`src/rtl/calc_core_p.sv`:
```
// Key-locked ALU with a register file and a serial MSB-first readout port.
// One FSM (LOCKED -> IDLE <-> SHIFT) owns every register and output.
module calc_core_p #(
  parameter int WIDTH      = 8,
  parameter int ADDR_W     = 4,
  parameter int DIV_W      = 8,
  parameter int KEY_PULSES = 2
) (
  input  logic              Clk,
  input  logic              Reset,
  input  logic              InputKey,
  input  logic              ValidCmd,
  input  logic              RW,
  input  logic [WIDTH-1:0]  InA,
  input  logic [WIDTH-1:0]  InB,
  input  logic [3:0]        Sel,
  input  logic [ADDR_W-1:0] Addr,
  input  logic [DIV_W-1:0]  ConfigDiv,
  output logic              Unlocked,
  output logic              Busy,
  output logic              DOut,
  output logic              DOutValid,
  output logic              Err
);

  localparam int RES_W = 2 * WIDTH;
  localparam int DEPTH = 2 ** ADDR_W;
  localparam int KEY_W = $clog2(KEY_PULSES + 1);
  localparam int BIT_W = $clog2(RES_W);

  typedef enum logic [1:0] {LOCKED, IDLE, SHIFT} state_e;

  state_e           state_q;
  logic [KEY_W-1:0] key_cnt_q;
  logic             key_prev_q;
  logic [RES_W-1:0] mem_q [DEPTH];
  logic [RES_W-1:0] shift_q;
  logic [DIV_W-1:0] div_q;
  logic [DIV_W-1:0] cnt_q;
  logic [BIT_W-1:0] bit_q;
  logic             unlocked_q;
  logic             busy_q;
  logic             dout_q;
  logic             dvalid_q;
  logic             err_q;

  logic [RES_W-1:0] a_ext;
  logic [RES_W-1:0] b_ext;
  logic [RES_W-1:0] alu_d;
  logic             alu_ok;
  logic [RES_W-1:0] rd_data;

  assign a_ext   = RES_W'(InA);
  assign b_ext   = RES_W'(InB);
  assign rd_data = mem_q[Addr];

  // NOTE: every output of an always_comb gets a default first so no path leaves it unassigned (no latch).
  always_comb begin
    alu_d  = '0;
    alu_ok = 1'b1;
    case (Sel)
      4'd0:    alu_d = a_ext + b_ext;
      4'd1:    alu_d = a_ext - b_ext;
      4'd2:    alu_d = a_ext * b_ext;
      4'd3:    alu_d = a_ext & b_ext;
      4'd4:    alu_d = a_ext | b_ext;
      4'd5:    alu_d = a_ext ^ b_ext;
      4'd6:    alu_d = a_ext << InB[3:0];
      4'd7:    alu_d = a_ext >> InB[3:0];
      4'd8:    alu_d = {{(RES_W-3){1'b0}}, (InA > InB), (InA == InB), (InA < InB)};
      default: alu_ok = 1'b0;
    endcase
  end

  // NOTE: sequential state uses non-blocking assignments only, so every register sees pre-edge values.
  always_ff @(posedge Clk) begin
    if (!Reset) begin
      state_q    <= LOCKED;
      key_cnt_q  <= '0;
      key_prev_q <= 1'b1;
      shift_q    <= '0;
      div_q      <= '0;
      cnt_q      <= '0;
      bit_q      <= '0;
      unlocked_q <= 1'b0;
      busy_q     <= 1'b0;
      dout_q     <= 1'b0;
      dvalid_q   <= 1'b0;
      err_q      <= 1'b0;
      // NOTE: the register file is cleared by reset because a read after reset must return zero.
      for (int i = 0; i < DEPTH; i++) mem_q[i] <= '0;
    end else begin
      key_prev_q <= InputKey;
      err_q      <= 1'b0;
      case (state_q)
        LOCKED: begin
          if (key_cnt_q == KEY_W'(KEY_PULSES)) begin
            state_q    <= IDLE;
            unlocked_q <= 1'b1;
          end else if (InputKey && !key_prev_q) begin
            key_cnt_q <= key_cnt_q + KEY_W'(1);
          end
        end
        IDLE: begin
          if (ValidCmd && RW) begin
            if (alu_ok) mem_q[Addr] <= alu_d;
            else        err_q       <= 1'b1;
          end else if (ValidCmd) begin
            // First bit goes out on the accept edge so DOutValid spans exactly 2*WIDTH periods.
            shift_q  <= rd_data;
            div_q    <= ConfigDiv;
            cnt_q    <= '0;
            bit_q    <= '0;
            busy_q   <= 1'b1;
            dvalid_q <= 1'b1;
            dout_q   <= rd_data[RES_W-1];
            state_q  <= SHIFT;
          end
        end
        SHIFT: begin
          if (cnt_q == div_q) begin
            cnt_q <= '0;
            if (bit_q == BIT_W'(RES_W - 1)) begin
              busy_q   <= 1'b0;
              dvalid_q <= 1'b0;
              dout_q   <= 1'b0;
              state_q  <= IDLE;
            end else begin
              bit_q   <= bit_q + BIT_W'(1);
              shift_q <= shift_q << 1;
              dout_q  <= shift_q[RES_W-2];
            end
          end else begin
            cnt_q <= cnt_q + DIV_W'(1);
          end
        end
        default: state_q <= LOCKED;
      endcase
    end
  end

  assign Unlocked  = unlocked_q;
  assign Busy      = busy_q;
  assign DOut      = dout_q;
  assign DOutValid = dvalid_q;
  assign Err       = err_q;

endmodule

```
`config.mk`:
```
export PLATFORM = asap7
export DESIGN_NAME = calc_core_p
export DESIGN_NICKNAME = d
export VERILOG_FILES = /design/src/rtl/calc_core_p.sv
export SDC_FILE = /design/constraint.sdc
export NUM_CORES = 1
export LEC_CHECK = 0
export ABC_AREA = 1
export BUFFER_PORTS_ARGS = -buffer_cell BUFx3_ASAP7_75t_R
export CAP_MARGIN = 0
export CORE_ASPECT_RATIO = 0.5
export CORE_MARGIN = 0.75
export CORE_UTILIZATION = 63
export CORNER = TC
export DETAILED_ROUTE_END_ITERATION = 16
export HOLD_SLACK_MARGIN = 5.0
export PLACE_DENSITY = 0.82
export SYNTH_ARGS = -nofsm -noshare
export SYNTH_HDL_FRONTEND = slang
export SYNTH_SLANG_ARGS = --single-unit
```
`constraint.sdc`:
```
# times in ps, capacitances in fF
create_clock -name Clk -period 870 [get_ports Clk]
set_input_delay 174 -clock Clk [delete_from_list [all_inputs] [get_ports Clk]]
set_output_delay 174 -clock Clk [all_outputs]
set_load 5 [all_outputs]
```
==> results of run 1 <==
-- worst max-delay path: cells and delay by family --
family	cells	cell delay, ps
adders and majority gates	3	262
xor gates and xnor gates	2	76
buffers and inverters	5	97
AOI/OAI and AO/OA	5	154
and+or+nand+nor	2	44
-- layout make-up --
| class | instances | area (um^2) |
|---|---|---|
| Tap cell | 133 | 3.88 |
| Clock buffer | 23 | 5.80 |
| Fill cell | 2210 | 144 |
| Multi-Input combinational cell | 1369 | 151 |
| Sequential cell | 300 | 87.5 |
| Timing Repair Buffer | 54 | 4.78 |
| Clock inverter | 5 | 0.642 |
| Inverter | 442 | 19.6 |
-- metal layers --
metal	wire, um	vias up	global-route usage
M5	69	2	0.0125
M1	-	6958	-
M4	739	79	0.0307
M2	2030	9907	0.336
M3	2670	1127	0.274
M6	0	0	0
M7	0	-	0
-- where the power goes --
group          internal [W]  leakage, nW  switching, W  total (W)
Combinational      0.000102          165      0.000180   0.000282
Sequential         0.000426         65.6    0.00000583   0.000432
Clock              0.000141         9.40      0.000142   0.000283
Total              0.000669          240      0.000328   0.000997
-- final timing paths --
check / startpoint / end / slack (ps) / depth (start not counted)
max: InB[5] / mem_q[7][14] / 125 / 17
min reg2reg: mem_q[4][9] / mem_q[4][9] / 53 / 1
max reg2reg: state_q[1] / shift_q[8] / 274 / 7
min: mem_q[4][9] / mem_q[4][9] / 53 / 1
-- synth_stat cells, types with 11 or more instances --
library cell  instances
AOI211x1             11
OAI21x1             322
AO22x1              119
XOR2x2               27
AO21x1               49
INVx1               422
DFFHQNx1            300
BUFx3                35
AND2x2               81
OR3x1                17
FAx1                 42
AO221x1              11
OAI22x1              33
XNOR2x2              20
AND4x1               13
AND3x1               41
NAND2x1             311
OA21x2               43
OA211x2              15
INVx2                20
NOR2x1              117
AOI21x1              62
BUFx2                86
-- cells by family (layout without fill, tap and decap cells) --
family	after synthesis	count (layout)	synth area share
AO/OA/AOI/OAI	679	679	0.302
AND/OR/NAND/NOR	596	596	0.197
buffers and inverters	572	524	0.112
flip-flops	300	300	0.326
XOR/XNOR	49	49	0.0294
adder cells (fa/ha/maj)	45	45	0.0334
-- placed cells by master, fill, tap and decap left out, types with 3 or more instances in the layout --
master,instances
NOR3x1,3
OA211x2,15
AO221x1,11
OA21x2,43
AO32x1,10
AND2x4,3
AND2x2,81
INVx1,421
BUFx16f,14
OAI21x1,322
AOI21x1,62
BUFx3,53
AOI211x1,11
AO22x1,119
INVx3,3
NAND2x2,3
DFFHQNx1,300
OAI22x1,33
OR2x2,4
NOR2x1,117
MAJx2,3
AND3x1,41
XNOR2x2,20
NAND2x1,311
AO21x1,49
OR3x1,17
BUFx8,3
AND4x1,13
XOR2x2,27
FAx1,42
INVx2,21
-- flip-flops by register name, indices dropped and copies added (netlist names) --
name,flops
DOut,1
DOutValid,1
Err,1
Unlocked,1
bit_q,4
cnt_q,8
div_q,8
key_cnt_q,2
key_prev_q,1
mem_q,256
shift_q,15
state_q,2
-- stage by stage --
| step | hold WS (ps) | setup WS [ps] |
|---|---|---|
| final | 53.2 | 125 |
| after global routing | 54.6 | 102 |
| after CTS | 53.3 | 132 |
| after detailed placement | 53.0 | 48.0 |
| after global placement | 52.9 | 57.9 |
| after floorplan | 51.4 | 95.2 |
==> impl_metrics.json, run 1 <==
{
  "numCtsBuffers": 16,
  "synthCells": 2241,
  "vias_per_cell": 7.77,
  "start_kind": "primary input",
  "core_area_um2": 417,
  "final-hold-violation-count": 0,
  "p_per_area_mw_per_mm2": 3650,
  "place.gp.congestion": 0.607,
  "nets": 2262,
  "num_vias": 18073,
  "portBuffers": 41,
  "place_inst": 2298,
  "syn_area_um2": 268,
  "finalSetupTns_ps": 0,
  "grt_first_pass_wirelength_um": 8560,
  "synth-seq-cells": 300,
  "cts_tree": "done",
  "p_leak_nw": 240,
  "vdd_drop_max_mv": 2.11,
  "diodes": 0,
  "ys_warn_count": 1,
  "routedWlPerCell_um": 2.37,
  "seq_area_frac_synth": 0.326,
  "synth_top_area_frac": 0.326,
  "min_path_type": "flip-flop to flip-flop",
  "die_y_um": 16.1,
  "finalSetupViolations": 0,
  "synthArstFlopShare": 0,
  "drtIter0Drc": 433,
  "synth_cell_types": 38,
  "finalPower_w": 0.000997,
  "fin_util": 0.655,
  "clk_latency_ps": 89,
  "crit_arrival_ps": 819,
  "yosys_most_used_dff": "DFFHQNx1",
  "dieArea_um2": 494,
  "end_kind": "flip-flop",
  "synth.largest_area_cell": "DFFHQNx1",
  "track_usage": 0.135,
  "num_io_pins": 42,
  "crit_top_cell": "INVx1",
  "cp_slowest_cell": "FAx1",
  "slew_violations": 0,
  "fmax_ghz": 1.34,
  "period_needed_ps": 745,
  "rows": 53,
  "rsz0062_at_grt": "false",
  "critPathMaxFanout": 16,
  "required_ps": 944,
  "fin_skew_ps": 10.2,
  "cts_setup_buffers": 0,
  "die_w_um": 30.7,
  "finalCritPeriodShare": 0.857,
  "synth_nets": 2320,
  "yosys-top-cells-area": "DFFHQNx1, OAI21x1, NAND2x1",
  "cap_viol_max_count": 0,
  "clkSlewWorstSetupHoldPaths_ps": 20,
  "route.detailed.drc": 0,
  "hold_buffers": 0,
  "slowest_delay_ps": 105,
  "syn2layout_area_growth_pct": 1.72,
  "grt_max_degree": 66,
  "postSynthAreaPerCell_um2": 0.120,
  "cts.sinks": 300,
  "path_cells": "BUFx3, AND2x2, FAx1, INVx1, FAx1, INVx1, FAx1, XNOR2x2, XOR2x2, INVx1, OAI21x1, AOI21x1, INVx1, AOI21x1, NAND2x1, AOI21x1, OAI21x1",
  "status": "complete, no violations",
  "first_pass_iters": 7,
  "start_util": 0.643,
  "tightest_slew_ps": 253,
  "slew_headroom": 0.209,
  "drt_wl_total_um": 5500,
  "worstSetupPathType": "primary input to flip-flop",
  "fin_cells": 2326,
  "fin_area_um2": 273,
  "htreeDepth": 1,
  "cts_buffer_depth": 3,
  "root_buffer": "BUFx8",
  "grt_pass1_vias": 16361,
  "hpwl_um": 3740,
  "overflow": 0,
  "postRouteAntennaNets": 0,
  "drive_above_1_share": 0.138,
  "dpl-instance-area_um2": 267,
  "cts_resized": 0
}
Power figures use the tool's default switching activity.
==> run 2, diff against run 1 <==
Settings changed: ABC_AREA 1 to unset.
==> run 2 against run 1 <==
  * Via count up 15%
  * Sequential cell count unchanged
  * Die area up 2.5%
  * Clock-buffer cell count up 3
  * Largest power group unchanged
==> impl_metrics.json, run 2 <==
{
  "routedWlPerCell_um": 2.58,
  "drtIter0Drc": 754,
  "period_needed_ps": 770,
  "dpl-instance-area_um2": 271,
  "postRouteAntennaNets": 0,
  "track_usage": 0.144,
  "slew_headroom": 0.0792,
  "finalSetupViolations": 0,
  "numCtsBuffers": 16,
  "fin_hold_ws_ps": 58.0,
  "crit_family": "adder cells",
  "start_util": 0.640,
  "die_w_um": 31.1,
  "slew_violations": 0,
  "final_common_cell": "INVx1",
  "hpwl_um": 3940,
  "yosys-top-cells-area": "DFFHQNx1, AO21x1, AND3x1",
  "die_y_um": 16.3,
  "slowest_delay_ps": 99,
  "largest_reg_flops": 256,
  "dieArea_um2": 506,
  "fin_area_um2": 278,
  "cts_resized": 0,
  "tightest_slew_ps": 295,
  "synth_top_area_frac": 0.317,
  "r2r_slack_ps": 425,
  "multi_input_area_um2": 160,
  "cts_setup_buffers": 0,
  "drt_wl_total_um": 6190,
  "critical_path_buf_inv_count": 4,
  "syn_area_um2": 276,
  "p_per_area_mw_per_mm2": 3530,
  "clk_latency_ps": 87,
  "cts.sinks": 300,
  "route.detailed.drc": 0,
  "nets": 2329,
  "cap_viol_max_count": 0,
  "top_register": "mem_q",
  "grt_max_degree": 152,
  "vias_per_cell": 8.69,
  "path_cells": "BUFx3, AND2x2, FAx1, INVx1, FAx1, INVx1, FAx1, INVx1, FAx1, OA222x2, OA21x2, OR4x2, OA21x2, OR5x1, AOI21x1, OA21x2",
  "layout.area.seq_um2": 87.5,
  "finalPower_w": 0.000981,
  "synth_nets": 2437,
  "rsz0062_at_grt": "false",
  "start_kind": "primary input",
  "drive_above_1_share": 0.244,
  "nFillCells": 2295,
  "fmax_ghz": 1.30,
  "cts_tree": "done",
  "synthCells": 2358,
  "ys_warn_count": 1,
  "worstSetupPathType": "primary input to flip-flop",
  "synth_cell_types": 48,
  "core_area_um2": 431,
  "syn2layout_area_growth_pct": 0.730,
  "fin_util": 0.645,
  "p_leak_nw": 259,
  "htreeDepth": 1,
  "crit_arrival_ps": 840,
  "root_buffer": "BUFx8",
  "grt_first_pass_wirelength_um": 9400,
  "hold_buffers": 0,
  "vdd_drop_max_mv": 1.60,
  "diodes": 0,
  "place.gp.congestion": 0.619,
  "final-hold-violation-count": 0,
  "cp_slowest_cell": "FAx1",
  "synth_most_common_cell": "INVx1",
  "num_vias": 20819,
  "fin_skew_ps": 8.33,
  "first_pass_iters": 4,
  "synthTopCellsByCount": "INVx1, DFFHQNx1, AO21x1",
  "yosys_most_used_dff": "DFFHQNx1",
  "portBuffers": 41,
  "overflow": 0,
  "crit_top_cell": "FAx1",
  "required_ps": 940,
  "synthArstFlopShare": 0,
  "synth-seq-cells": 300,
  "status": "complete, no violations",
  "finalCritPeriodShare": 0.885,
  "synth.largest_area_cell": "DFFHQNx1",
  "seq_area_frac_synth": 0.317,
  "min_path_type": "flip-flop to flip-flop",
  "end_kind": "flip-flop",
  "most-common-layout-cells": "INVx1, DFFHQNx1, AO21x1",
  "rows": 54,
  "cts_buffer_depth": 3,
  "finalSetupTns_ps": 0,
  "num_io_pins": 42,
  "critPathMaxFanout": 16,
  "largest_registers": "mem_q x256, shift_q x15",
  "postSynthAreaPerCell_um2": 0.117,
  "clkSlewWorstSetupHoldPaths_ps": 18,
  "grt_pass1_vias": 17733
}
[run 2: cell count changes after synthesis, sizes merged, moves of 100 or more]
cell   previous run  this run
INV             442       321
AO21             49       250
AND3             41       240
OAI21           322        72
OR3              17       155
AO22            119         1
NAND2           314       214
OA211            15       167
[run 2: power breakdown]
group	switching (W)	internal (W)
Sequential	0.00000239	0.000413
Clock	0.000141	0.000154
Combinational	0.000149	0.000121
Total	0.000293	0.000688
[run 2: cell type report]
| class | count | area share |
|---|---|---|
| Clock inverter | 2 | 0.000735 |
| Tap cell | 136 | 0.0143 |
| Inverter | 321 | 0.0509 |
| Clock buffer | 26 | 0.0230 |
| Timing Repair Buffer | 62 | 0.0208 |
| Sequential cell | 300 | 0.315 |
| Multi-Input combinational cell | 1549 | 0.575 |
[run 2: per-stage QoR]
stage	worst slack (ps)	instances
3_5_place_dp	11.7	2368
2_1_floorplan	44.0	2358
3_3_place_gp	15.9	2368
5_1_grt	72.6	2396
6_report	100	2396
4_1_cts	103	2396
[run 2: final timing paths]
kind | from | endpoint | cells past startpoint
worst max-delay path | InB[5] | mem_q[11][14] | 16
worst max register to register | state_q[0] | mem_q[15][14] | 7
worst min-delay path | shift_q[12] | shift_q[12] | 1
worst min register to register | shift_q[12] | shift_q[12] | 1
[run 2: layer usage]
layer	GRT usage	routed length, um
M3	0.287	2940
M7	0	0
M6	0	1
M5	0.0132	80
M2	0.368	2210
M4	0.0323	952
[run 2: cells by family (layout without fill, tap and decap cells)]
group | count (synthesis) | count (layout) | synth area share
buf+inv | 509 | 411 | 0.103
flops | 300 | 300 | 0.317
compound gates | 640 | 640 | 0.248
xor+xnor | 65 | 65 | 0.0382
simple gates | 787 | 787 | 0.255
fa+ha+maj | 57 | 57 | 0.0382
